===== src/rtl/debounce_sync_if.sv =====
// Signal bundle between a raw board input and its debouncer: the raw level in,
// and the debounced level, edge strobes and busy flag out.
interface debounce_sync_if;
  logic btn_in;
  logic d_out;
  logic rise_pulse;
  logic fall_pulse;
  logic busy;

  modport master (output btn_in, input d_out, rise_pulse, fall_pulse, busy);
  modport slave  (input btn_in, output d_out, rise_pulse, fall_pulse, busy);
endinterface


===== src/rtl/debounce_sync.sv =====
// Two-flop synchronizer plus stability counter and 4-state FSM that turns a
// bouncing asynchronous input into a clean level with one-cycle edge strobes.
module debounce_sync #(
  parameter int   STABLE_CYCLES = 50000,
  parameter int   CNT_W         = 16,
  parameter logic RESET_LEVEL   = 1'b0
) (
  input logic             clk,
  input logic             rst,
  debounce_sync_if.slave  bus
);

  typedef enum logic [1:0] {
    IDLE_LO = 2'd0,
    WAIT_HI = 2'd1,
    IDLE_HI = 2'd2,
    WAIT_LO = 2'd3
  } state_t;

  localparam logic [CNT_W-1:0] CNT_LAST    = CNT_W'(STABLE_CYCLES - 1);
  localparam state_t           RESET_STATE = RESET_LEVEL ? IDLE_HI : IDLE_LO;

  logic             sync1, sync2;
  state_t           state, state_n;
  logic [CNT_W-1:0] cnt, cnt_n;
  logic             d_q, d_n;
  logic             rise_q, rise_n;
  logic             fall_q, fall_n;
  logic             busy_q, busy_n;

  // NOTE: every flop here uses <= so all registers update from pre-edge values;
  // blocking = would let sync2 see this edge's sync1 and collapse the synchronizer.
  always_ff @(posedge clk) begin
    if (rst) begin
      sync1  <= RESET_LEVEL;
      sync2  <= RESET_LEVEL;
      state  <= RESET_STATE;
      cnt    <= '0;
      d_q    <= RESET_LEVEL;
      rise_q <= 1'b0;
      fall_q <= 1'b0;
      busy_q <= 1'b0;
    end else begin
      sync1  <= bus.btn_in;
      sync2  <= sync1;
      state  <= state_n;
      cnt    <= cnt_n;
      d_q    <= d_n;
      rise_q <= rise_n;
      fall_q <= fall_n;
      busy_q <= busy_n;
    end
  end

  // NOTE: defaults first so every path assigns every signal and no latch is inferred.
  always_comb begin
    state_n = state;
    cnt_n   = cnt;
    d_n     = d_q;
    rise_n  = 1'b0;
    fall_n  = 1'b0;

    unique case (state)
      IDLE_LO: begin
        if (sync2) begin
          state_n = WAIT_HI;
          cnt_n   = '0;
        end
      end
      WAIT_HI: begin
        if (!sync2) begin
          state_n = IDLE_LO;
          cnt_n   = '0;
        end else if (cnt == CNT_LAST) begin
          state_n = IDLE_HI;
          cnt_n   = '0;
          d_n     = 1'b1;
          rise_n  = 1'b1;
        end else begin
          cnt_n = cnt + CNT_W'(1);
        end
      end
      IDLE_HI: begin
        if (!sync2) begin
          state_n = WAIT_LO;
          cnt_n   = '0;
        end
      end
      WAIT_LO: begin
        if (sync2) begin
          state_n = IDLE_HI;
          cnt_n   = '0;
        end else if (cnt == CNT_LAST) begin
          state_n = IDLE_LO;
          cnt_n   = '0;
          d_n     = 1'b0;
          fall_n  = 1'b1;
        end else begin
          cnt_n = cnt + CNT_W'(1);
        end
      end
      default: begin
        state_n = RESET_STATE;
        cnt_n   = '0;
      end
    endcase

    // busy is registered from the next state so it tracks WAIT residency exactly
    busy_n = (state_n == WAIT_HI) || (state_n == WAIT_LO);
  end

  assign bus.d_out      = d_q;
  assign bus.rise_pulse = rise_q;
  assign bus.fall_pulse = fall_q;
  assign bus.busy       = busy_q;

endmodule

===== src/flat_wrapper.sv =====
// flat-port wrapper written by rule: the top's interface ports become plain ports
module debounce_sync_flat 
#(
  parameter int   STABLE_CYCLES = 50000,
  parameter int   CNT_W         = 16,
  parameter logic RESET_LEVEL   = 1'b0
)
  (clk, rst, bus_btn_in, bus_d_out, bus_rise_pulse, bus_fall_pulse, bus_busy);
  debounce_sync_if bus_i ();
  input logic clk;
  input logic rst;
  input wire logic [$bits(bus_i.btn_in)-1:0] bus_btn_in;
  output wire logic [$bits(bus_i.d_out)-1:0] bus_d_out;
  output wire logic [$bits(bus_i.rise_pulse)-1:0] bus_rise_pulse;
  output wire logic [$bits(bus_i.fall_pulse)-1:0] bus_fall_pulse;
  output wire logic [$bits(bus_i.busy)-1:0] bus_busy;
  assign bus_i.btn_in = bus_btn_in;
  assign bus_d_out = bus_i.d_out;
  assign bus_rise_pulse = bus_i.rise_pulse;
  assign bus_fall_pulse = bus_i.fall_pulse;
  assign bus_busy = bus_i.busy;
  debounce_sync #(.STABLE_CYCLES(STABLE_CYCLES), .CNT_W(CNT_W), .RESET_LEVEL(RESET_LEVEL)) u_core (.clk(clk), .rst(rst), .bus(bus_i));
endmodule

===== config.mk =====
export PLATFORM = asap7
export DESIGN_NAME = debounce_sync_flat
export DESIGN_NICKNAME = d
export VERILOG_FILES = /design/src/rtl/debounce_sync_if.sv /design/src/rtl/debounce_sync.sv /design/src/flat_wrapper.sv
export SDC_FILE = /design/constraint.sdc
export NUM_CORES = 1
export LEC_CHECK = 0
export ABC_AREA = 1
export BUFFER_PORTS_ARGS = -buffer_cell BUFx2_ASAP7_75t_R
export CORE_MARGIN = 1.5
export CORE_UTILIZATION = 60
export CORNER = BC
export DETAILED_ROUTE_END_ITERATION = 12
export MAX_ROUTING_LAYER = M5
export PLACE_DENSITY = 0.8
export REMOVE_ABC_BUFFERS = 1
export SLEW_MARGIN = 15
export SYNTH_ARGS = -nofsm -noshare
export SYNTH_HDL_FRONTEND = slang
export SYNTH_SLANG_ARGS = --single-unit

===== constraint.sdc =====
# times in ps, capacitances in fF
create_clock -name clk -period 230 [get_ports clk]
set_input_delay 0 -clock clk [delete_from_list [all_inputs] [get_ports clk]]
set_output_delay 0 -clock clk [all_outputs]
set_load 2 [all_outputs]

# After elaboration in Yosys (flattened, before gate mapping)

Cells that the tools add are included.

Flip-flop bits (word level): 24
Input port bits: 3
Output and inout bits: 4
Word-level logic and storage cells: 50

Add/sub/neg operators: 1
Equal/unequal tests: 12
Mux-type cells: 19
Bitwise logic cells: 3
Reduce and logical (&&, ||, !) cells: 7

Operators with widths:

| operator              | count |
|---|---|
| $mux 16               | 5 |
| $pmux 16 s4           | 1 |
| $add 16x1->16 const B | 1 |
| $eq 16x16->1 const B  | 1 |
| $mux 2                | 6 |
| $ne 2x1->1 const B    | 4 |
| $pmux 2 s4            | 1 |
| $eq 2x2->1 const B    | 3 |
| $reduce_or 3->1       | 2 |
| $mux 1                | 5 |
| $reduce_and 5->1      | 1 |
| $eq 2x1->1 const B    | 2 |
| $ne 2x2->1 const B    | 2 |
| $not 1->1             | 3 |
| $logic_not 2->1       | 1 |
| $pmux 1 s2            | 1 |
| $reduce_and 2->1      | 1 |
| $reduce_bool 2->1     | 1 |
| $logic_or 1x1->1      | 1 |

# Logic depth before layout (Yosys ltp)

Gate-level depths: netlist of the first run.

Word-level depth: 6
Gate-level depth with buffers: 8
Mapped depth without buffers: 7

# Worst setup path before layout of the first run

Ideal clock, no wire load.

Kind: reg2reg
Start: reg u_core.cnt[1]
End: reg u_core.cnt[8]
Library setup time: 11.2 ps
Arrival time: 162.3 ps
Data required time: 218.8 ps
Path slack: 56.5 ps
Cell stages (with the launch flop): 8
Path buffers: 0
Period minus slack after synthesis: 173.5 ps
Cells stage by stage: DFFHQNx1 > NOR2x2 > NAND2x2 > NOR2x2 > NAND2x1 > NOR2x1 > XOR2x2 > NOR2x2

Longest elaborated chain between the ends: 4
Elaborated cells on any way between the ends: 6
Classes of those cells: add/sub (1); eq/ne (1); mux (4)

Ends and longest elaborated chain:

| element                                       | line                                     | source |
|---|---|---|
| start: declaration                            | debounce_sync.sv:25                      | `logic [CNT_W-1:0] cnt, cnt_n;` |
| start signal: assignment                      | debounce_sync.sv:47                      | `cnt <= cnt_n;` |
| $add 16x1->16 or $eq 16x16->1 (tied branches) | n/a                                      |  |
| $mux 16 *                                     | debounce_sync.sv:74, debounce_sync.sv:93 |  |
| $mux 16, on equally long branches             | debounce_sync.sv:90, debounce_sync.sv:71 |  |
| $pmux 16 s4 *                                 | debounce_sync.sv:63                      | `unique case (state)` |

Mark *: on every way between the ends. The rest lies on a longest branch, timed or not.
A chain may end at the register's enable or synchronous reset.

# Worst setup path in the final report of the first run

Start: reg u_core.cnt[7]
End: reg u_core.cnt[2]

Longest elaborated chain between the ends: 4
Elaborated cells on any way between the ends: 5
Classes of those cells: eq/ne (1); mux (4)

Ends and longest elaborated chain:

| element                           | line |
|---|---|
| $eq 16x16->1 *                    | debounce_sync.sv:74, debounce_sync.sv:93 |
| $mux 16 *                         | debounce_sync.sv:74, debounce_sync.sv:93 |
| $mux 16, on equally long branches | debounce_sync.sv:90, debounce_sync.sv:71 |
| $pmux 16 s4 *                     | debounce_sync.sv:63 |

Marks and branches as above.

==> run_results.csv, run 1 <==
group,metric,value,unit
sta,tns,0,ps
flow_run,maxCapViolCount,0,
synthesis,synth-simple-area-share,0.400,
floorplanning,die_h,9.01,µm
drt,wl_m4,17,µm
drt,first_pass_iters,2,
critical_path,endpoint_kind,"flop",
synthesis,syn_inst,171,
pwr,p_leak,13.9,nW
drt,wl_m2,136,µm
placement,dp_cells,215,
critical_path,crit_fanout,7,
floorplanning,dieArea,81.2,µm²
synthesis,synth_fa_ha_area_frac,0,
finish,syn2layout_area_growth,8.41,%
synthesis,synth_xor_area_frac,0.0296,
synthesis,synth.yosys.seq_area_share,0.309,
synthesis,synth_compound_area_frac,0.179,
global_routing,grt_pass1_vias,1318,
critical_path,crit_required,258,ps
finish,fillCellCount,194,
clock_network,htreeDepth,1,
floorplanning,start_util,0.638,
synthesis,synth_area,21.7,µm²
clock_network,cts_buffers,3,
synthesis,synthFlopType,"DFFHQNx1",
pwr,irDropWorstVdd,3.16,mV
finish,drive_gt1_frac,0.240,
sta,finalHoldViolCount,0,
finish,finalInstanceArea,23.5,µm²
clock_network,cts_tree,"done",
critical_path,crit_type,"flop to flop",
hold_path,whs_path_depth,5,
floorplanning,coreArea,34.0,µm²
clock_network,postCtsSetupBuffers,0,
sta,fin_skew,2.77,ps
drt,drt_iter0_drc,49,
clock_network,clk_pin_slew,28,ps
sta,rsz0062_at_grt,"false",
drt,viasPerCell,5.86,
sta,fin_crit_sh,0.840,
global_routing,grt-ovfl-total,0,
sta,setup_viol,0,
placement,portBuffers,6,
clock_network,clock_latency,36,ps
critical_path,arrival,221,ps
floorplanning,io-pin-count,7,
placement,gp_congestion,0.499,
finish,layout_commonest_cell,"NAND2x1",
synthesis,synth-seq-cells,23,
sta,timing.fmax,5.17,GHz
sta,worst_slew_pin_slew,71.8,ps
global_routing,track_usage,0.0722,
finish,final_nets,187,
finish,post-route-util,0.692,
outcome,status,"completed",
synthesis,async_reset_ff_frac,0,
synthesis,yosys_warnings,1,
floorplanning,die_x,9.01,µm
finish,final_cells,225,
sta,period_needed,193,ps
placement,place_area,22.8,µm²
drt,drc_errors,0,
finish,diodes,0,
pwr,p_per_area,10100,nW/µm²
synthesis,avgSynthCellArea,0.127,µm²
clock_network,cts_max_path_buffers,2,
synthesis,synth_comb_area_leader,"simple AND/OR/NAND/NOR gates",
placement,dp_hpwl,257,µm
floorplanning,fp-row-count,21,
clock_network,clkSinkCount,23,
global_routing,grt_pass1_wl,565,µm
sta,fin_worst_hold_slack,7.73,ps
hold_path,min_path_type,"primary input to flop",
drt,routed_wl,325,µm
sta,drv_slew,0,
synthesis,synthDistinctLibCells,26,
finish,layout_common_cells,"NAND2x1 (28), NOR2x1 (23), DFFHQNx1 (23)",
drt,dr_total_vias,1319,
drt,final_antenna_net_count,0,
clock_network,root_buffer,"BUFx2",
global_routing,grt_max_degree,13,
sta,slew_headroom,0.776,
drt,m3_length,161,µm
drt,wl_per_cell,1.44,µm
critical_path,worst-r2r-cell-count,8,
critical_path,start_kind,"flop",
-- repair_timing --
action | 4_1_cts | 5_1_grt
hold buffers | 6 | 0
hold endpoints to repair | 12 | 0
resized for setup | 0 | 0
-- sequential cells by signal (all words and copies together), names as in the netlist --
register               flops
u_core.sync2               1
u_core.bus.rise_pulse      1
u_core.sync1               1
u_core.state               2
u_core.bus.fall_pulse      1
u_core.cnt                16
u_core.bus.d_out           1
-- worst paths after layout --
check                 from       endpoint  slack (ps)
max          u_core.cnt[7]  u_core.cnt[2]          37
min             bus_btn_in   u_core.sync1           8
max reg2reg  u_core.cnt[7]  u_core.cnt[2]          37
min reg2reg   u_core.sync1   u_core.sync2          34
-- cell type report --
class / count / area [µm²] / share of cell area
tap: 42 / 1.22 / 0.0521
sequential: 23 / 6.71 / 0.285
timing repair buffer: 13 / 0.962 / 0.0409
multi-input combinational: 119 / 13.2 / 0.561
clock buffer: 4 / 0.292 / 0.0124
inverter: 24 / 1.12 / 0.0478
-- kinds of logic after synthesis --
group,count (synthesis)
compound gates,33
simple gates,82
flops,23
buf+inv,29
xor+xnor,4
-- stage by stage --
stage               setup slack, ps  power [mW]
floorplan                      38.7       0.168
global placement               37.5       0.171
detailed placement             37.5       0.171
CTS                            37.2       0.238
global route                   27.9       0.244
finish                         36.7       0.238
-- power by group --
group	switching [mW]	total, mW	internal, mW
Combinational	0.0106	0.0159	0.00526
Sequential	0.00110	0.152	0.150
Clock	0.0467	0.0701	0.0234
Total	0.0585	0.238	0.179
-- metal layers --
metal | global-route usage | vias up | share of wire
M6 | - | 0 | 0
M4 | 0.0140 | 8 | 0.052
M2 | 0.122 | 710 | 0.42
M7 | - | - | 0
M1 | - | 561 | -
M3 | 0.112 | 40 | 0.50
M5 | 0.0209 | 0 | 0.028
-- worst max-delay path, cell delays in order (launching register included) --
cell and delay (ps):
DFFHQNx1 54, INVx3 15, NOR2x1 10, NAND2x1 12, NOR2x1 14, AOI21x1 29, BUFx3 29, AOI22x1 10
NOR2x1 9
-- synthesized netlist by cell type (2+ instances only) --
library cell / number / area (µm²)
INVx1: 21 / 0.919
DFFHQNx1: 23 / 6.71
NAND2x1: 28 / 2.45
NOR2x1: 23 / 2.01
OR2x2: 2 / 0.175
INVx3: 2 / 0.146
NAND3x1: 8 / 1.28
AOI21x1: 10 / 1.17
AO21x1: 7 / 0.612
NAND2x2: 4 / 0.583
XNOR2x2: 2 / 0.321
BUFx6f: 4 / 0.583
OAI21x1: 8 / 0.933
NOR2x2: 7 / 1.02
AOI22x1: 5 / 0.729
XOR2x2: 2 / 0.321
AND2x2: 4 / 0.350
NOR3x1: 3 / 0.481
Power figures use the tool's default switching activity.
==> run 2: changes to the inputs <==
CORE_UTILIZATION = 55   (was 60)
PLACE_DENSITY = 0.77   (was 0.8)
clock period = 170 ps   (was 230 ps; I/O delays follow)
==> run 2 against run 1 <==
Against the previous run:
- die area grew 6.0%
- sequential share of layout area shrank 2.7 points
- combinational power grew 60%
- design area grew 11%
==> run_results.csv, run 2 (same netlist as run 1, synthesis figures left out) <==
group,metric,value,unit
sta,finalHoldViolCount,0,
finish,top_regs,"u_core.cnt x16, u_core.state x2",
critical_path,start_kind,"flop",
sta,slew_headroom,0.767,
drt,dr_total_vias,1445,
clock_network,root_buffer,"BUFx2",
flow_run,maxCapViolCount,0,
sta,period_needed,167,ps
drt,drt_iter0_drc,24,
global_routing,track_usage,0.0720,
critical_path,path_cells,"NAND2x1 -> INVx1 -> NAND2x1 -> NOR2x1 -> AOI21x1 -> BUFx3 -> NOR2x1 -> NOR3x1",
floorplanning,fp-row-count,22,
finish,top_register,"u_core.cnt",
finish,drive_gt1_frac,0.325,
critical_path,worst-r2r-cell-count,8,
placement,post-place-ws,3.18,ps
clock_network,clk_pin_slew,33,ps
placement,portBuffers,6,
pwr,p_leak,17.2,nW
clock_network,htreeDepth,1,
sta,fin_skew,3.99,ps
critical_path,r2r_slack,3,ps
global_routing,grt-ovfl-total,0,
finish,diodes,0,
drt,first_pass_iters,2,
sta,worst_slack,3.28,ps
sta,fin_crit_sh,0.981,
critical_path,endpoint_kind,"flop",
drt,viasPerCell,5.78,
floorplanning,io-pin-count,7,
critical_path,slowest_delay,51,ps
finish,layout_commonest_cell,"NAND2x1",
floorplanning,die_h,9.28,µm
drt,wl_per_cell,1.46,µm
floorplanning,die_x,9.28,µm
sta,tns,0,ps
clock_network,clkSinkCount,23,
finish,syn2layout_area_growth,19.9,%
critical_path,crit_required,198,ps
clock_network,cts_buffers,3,
critical_path,crit_fanout,4,
pwr,irDropWorstVdd,6.13,mV
finish,final_cells,250,
finish,final_nets,210,
critical_path,r2r-end,"u_core.cnt[14]",
placement,gp_congestion,0.506,
drt,drc_errors,0,
hold_path,whs_path_depth,5,
clock_network,cts_max_path_buffers,2,
finish,largest_reg_flops,16,
clock_network,clock_latency,38,ps
drt,routed_wl,366,µm
sta,worst_slew_pin_slew,74.5,ps
critical_path,arrival,195,ps
sta,drv_slew,0,
global_routing,grt_pass1_wl,616,µm
hold_path,worstHoldStart,"bus_btn_in",
critical_path,slowest_stage,"DFFHQNx1",
global_routing,grt_max_degree,15,
sta,timing.fmax,6.00,GHz
floorplanning,start_util,0.583,
sta,rsz0062_at_grt,"true",
finish,post-route-util,0.699,
placement,dp_cells,236,
sta,setup_viol,0,
critical_path,r2r-start,"u_core.cnt[5]",
hold_path,whs_endpoint,"u_core.sync1",
outcome,status,"completed",
drt,final_antenna_net_count,0,
floorplanning,dieArea,86.1,µm²
hold_path,min_path_type,"primary input to flop",
finish,layout_common_cells,"NAND2x1 (28), NOR2x1 (23), BUFx3 (23), DFFHQNx1 (23), INVx1 (21)",
critical_path,crit_type,"flop to flop",
pwr,p_per_area,15600,nW/µm²
clock_network,cts_resized,0,
placement,dp_hpwl,299,µm
clock_network,cts_tree,"done",
global_routing,grt_pass1_vias,1406,
pwr,power,405,µW
floorplanning,coreArea,37.2,µm²
## run 2: worst max-delay path by stage
stage,from,end,slack [ps]
2_1_floorplan,u_core.cnt[7],u_core.cnt[15],-21
3_3_place_gp,u_core.cnt[5],u_core.cnt[14],6
3_5_place_dp,u_core.cnt[5],u_core.cnt[11],3
4_1_cts,u_core.cnt[5],u_core.cnt[14],1
5_1_grt,u_core.cnt[1],u_core.cnt[14],-3
6_report,u_core.cnt[5],u_core.cnt[14],3
## run 2: area by class of cell
| type | instances | area [µm²] |
|---|---|---|
| multi-input combinational | 119 | 13.2 |
| fill | 193 | 11.2 |
| sequential | 23 | 6.71 |
| timing repair buffer | 36 | 3.03 |
| tap | 44 | 1.28 |
| inverter | 24 | 1.12 |
| clock buffer | 4 | 0.656 |
## run 2: critical path: cells and delay by family (launching register included)
| family | cells | cell delay (ps) |
|---|---|---|
| compound gates | 1 | 18 |
| simple gates | 5 | 56 |
| buf+inv | 2 | 30 |
| flops | 1 | 51 |
## run 2: through the flow
step                      hold slack [ps]  instance area (µm²)
after CTS                            5.77                 25.7
after floorplan                     -5.27                 21.0
after detailed placement             14.7                 24.6
after global placement               13.9                 24.6
final                                6.21                 26.0
after global routing                 5.49                 26.0
## run 2: timing repair
| action | CTS | global route |
|---|---|---|
| endpoints found under the hold margin | 12 | 0 |
| setup buffers | 1 | 3 |
| pin swaps | 3 | 3 |
| hold buffers | 6 | 0 |
| endpoints found under the setup margin | 1 | 8 |
## run 2: layer usage
| metal | vias up | wire length, µm | track usage |
|---|---|---|---|
| M1 | 607 | - | - |
| M2 | 786 | 149 | 0.119 |
| M3 | 42 | 188 | 0.116 |
| M4 | 10 | 14 | 0.0113 |
| M5 | 0 | 13 | 0.0209 |
| M6 | 0 | 0 | - |
| M7 | - | 0 | - |
## run 2: power breakdown
group | leakage (nW) | internal, mW | total, mW | switching, mW
clock network | 0.587 | 0.103 | 0.174 | 0.0718
logic | 12.8 | 0.00971 | 0.0255 | 0.0157
registers | 3.79 | 0.204 | 0.205 | 0.00109
==> run 3: changes to the inputs <==
ABC_AREA = default   (was 1)
CORE_UTILIZATION = 54   (was 55)
MAX_ROUTING_LAYER = default   (was M5)
==> run 3 against run 2 <==
Against the previous run:
- the run now ends with setup timing unresolved
- register-to-register slack got worse by 30 ps
- sequential share of layout area up 2.2 points
- largest cell class unchanged
- highest routed layer unchanged
- global-route usage decreased by 0.75 points
- critical path type unchanged
- sequential power barely moved
- via count grew 4.2%
- die area is 12% lower
==> run_results.csv, run 3 <==
group,metric,value,unit
sta,fin_skew,3.40,ps
flow_run,maxCapViolCount,0,
finish,regArea,6.71,µm²
critical_path,path_cells,"OR4x1 -> OR5x2 -> OA21x2 -> BUFx3 -> AOI21x1 -> OAI21x1",
finish,final_nets,199,
clock_network,clock_latency,37,ps
finish,layout_common_cells,"BUFx3 (47), DFFHQNx1 (23), INVx1 (17)",
floorplanning,io-pin-count,7,
placement,portBuffers,6,
synthesis,synthMostInstantiatedCell,"DFFHQNx1",
sta,fin_crit_sh,1.16,
synthesis,synth-seq-cells,23,
synthesis,synthFlopType,"DFFHQNx1",
global_routing,grt_max_degree,16,
finish,drive_gt1_frac,0.482,
sta,fin_worst_hold_slack,1.61,ps
pwr,p_per_area,15200,nW/µm²
critical_path,crit_required,206,ps
sta,timing.fmax,5.09,GHz
critical_path,r2r-start,"u_core.cnt[2]",
floorplanning,dieArea,75.5,µm²
critical_path,start_kind,"flop",
synthesis,syn_inst,137,
drt,routed_wl,392,µm
sta,setup_viol,21,
hold_path,min_path_type,"primary input to flop",
drt,wl_per_cell,1.67,µm
critical_path,endpoint_kind,"flop",
hold_path,worstHoldStart,"rst",
drt,viasPerCell,6.40,
drt,drt_iter0_drc,21,
sta,worst_slew_pin_slew,42.6,ps
synthesis,synth_area,17.5,µm²
global_routing,grt_pass1_vias,1429,
pwr,irDropWorstVdd,10.6,mV
synthesis,synthDistinctLibCells,26,
sta,rsz0062_at_grt,"true",
critical_path,slowest_delay,50,ps
critical_path,r2r_slack,-26,ps
synthesis,async_reset_ff_frac,0,
finish,multi_input_area,9.65,µm²
drt,first_pass_iters,4,
sta,drv_slew,0,
finish,fillCellCount,152,
critical_path,crit_fanout,15,
sta,period_needed,196,ps
global_routing,track_usage,0.0645,
synthesis,yosys_warnings,1,
synthesis,avgSynthCellArea,0.128,µm²
clock_network,clk_pin_slew,31,ps
clock_network,root_buffer,"BUFx2",
hold_path,whs_path_depth,4,
sta,finalHoldViolCount,0,
synthesis,yosysTopAreaCell,"DFFHQNx1",
finish,largest_reg_flops,16,
synthesis,ys_top_cells_by_count,"DFFHQNx1 (23), INVx1 (17), AO21x1 (13)",
critical_path,arrival,233,ps
floorplanning,coreArea,30.6,µm²
synthesis,yosysTopAreaCellShare,0.384,
clock_network,htreeDepth,1,
critical_path,crit_type,"flop to flop",
finish,layout_commonest_cell,"BUFx3",
global_routing,grt_pass1_wl,638,µm
pwr,p_leak,18.7,nW
finish,diodes,0,
floorplanning,fp-row-count,20,
floorplanning,die_x,8.69,µm
synthesis,synth.yosys.seq_area_share,0.384,
critical_path,r2r-end,"u_core.cnt[14]",
hold_path,whs_endpoint,"u_core.cnt[0]",
sta,slew_headroom,0.867,
outcome,violations,"setup timing",
finish,top_regs,"u_core.cnt x16, u_core.state x2",
outcome,status,"complete, but fails checks",
finish,syn2layout_area_growth,36.9,%
floorplanning,die_h,8.69,µm
synthesis,synth.area.top_cells,"DFFHQNx1 (38%), OA21x2 (7.0%), AO21x1 (6.5%)",
critical_path,slowest_stage,"DFFHQNx1",
clock_network,clkSinkCount,23,
finish,top_register,"u_core.cnt",
placement,post-place-ws,-36.9,ps
clock_network,cts_max_path_buffers,2,
drt,final_antenna_net_count,0,
global_routing,grt-ovfl-total,0,
clock_network,cts_buffers,3,
floorplanning,start_util,0.571,
clock_network,cts_tree,"done",
placement,dp_hpwl,254,µm
drt,dr_total_vias,1505,
placement,gp_congestion,0.488,
drt,drc_errors,0,
sta,worst_slack,-26.5,ps
critical_path,worst-r2r-cell-count,6,
-- run 3: layout make-up --
| class | instances | share of cell area |
|---|---|---|
| sequential | 23 | 0.280 |
| timing repair buffer | 60 | 0.218 |
| multi-input combinational | 91 | 0.403 |
| clock buffer | 4 | 0.0189 |
| tap | 40 | 0.0488 |
| inverter | 17 | 0.0311 |
-- run 3: what timing repair did --
action	4_1_cts	5_1_grt
hold buffers	5	0
pin swaps	13	4
resized for setup	2	1
hold endpoints to repair	6	0
setup buffers	11	2
cloned	0	0
setup endpoints to repair	21	21
-- run 3: worst max-delay path by stage --
stage,startpoint,end
6_report,u_core.cnt[2],u_core.cnt[14]
5_1_grt,u_core.cnt[2],u_core.cnt[14]
4_1_cts,u_core.cnt[2],u_core.state[1]
3_5_place_dp,u_core.cnt[1],u_core.bus.d_out
3_3_place_gp,u_core.cnt[1],u_core.state[1]
2_1_floorplan,u_core.cnt[0],u_core.cnt[2]
-- run 3: per-stage QoR --
step	utilization	instances	total power, mW	area (µm²)	TNS, ps
2_1_floorplan	-	131	0.229	16.9	-745
3_3_place_gp	0.711	213	0.237	21.8	-563
3_5_place_dp	0.711	213	0.238	21.8	-643
4_1_cts	0.774	233	0.362	23.7	-397
5_1_grt	0.781	235	0.370	23.9	-522
6_report	0.781	235	0.365	23.9	-442
-- run 3: cells by family (layout without fill, tap and decap cells) --
group,after synthesis,in the layout,share of synthesized area
xor+xnor,2,2,0.0183
simple gates,45,45,0.249
buf+inv,23,81,0.0759
compound gates,44,44,0.274
flops,23,23,0.384
-- run 3: where the power goes --
group / switching (mW) / leakage (nW) / total [mW] / internal, mW
logic: 0.0141 / 14.6 / 0.0287 / 0.0146
registers: 0.00112 / 3.79 / 0.205 / 0.204
clock network: 0.0668 / 0.359 / 0.131 / 0.0641
-- run 3: critical path, delay by kind of cell (launching register included) --
kind                   cells  cell delay [ps]
flip-flops                 1               50
buffers and inverters      1               21
AO/OA/AOI/OAI              3               52
AND/OR/NAND/NOR            2               70
-- run 3: metal layers --
metal,share of wire,vias to the layer above,routed length [µm],GRT usage
M7,0,-,0,0
M6,0,0,0,0
M5,0.013,0,5,0.0157
M4,0.082,8,32,0.0133
M3,0.55,102,215,0.142
M2,0.35,804,139,0.138
M1,-,591,-,-
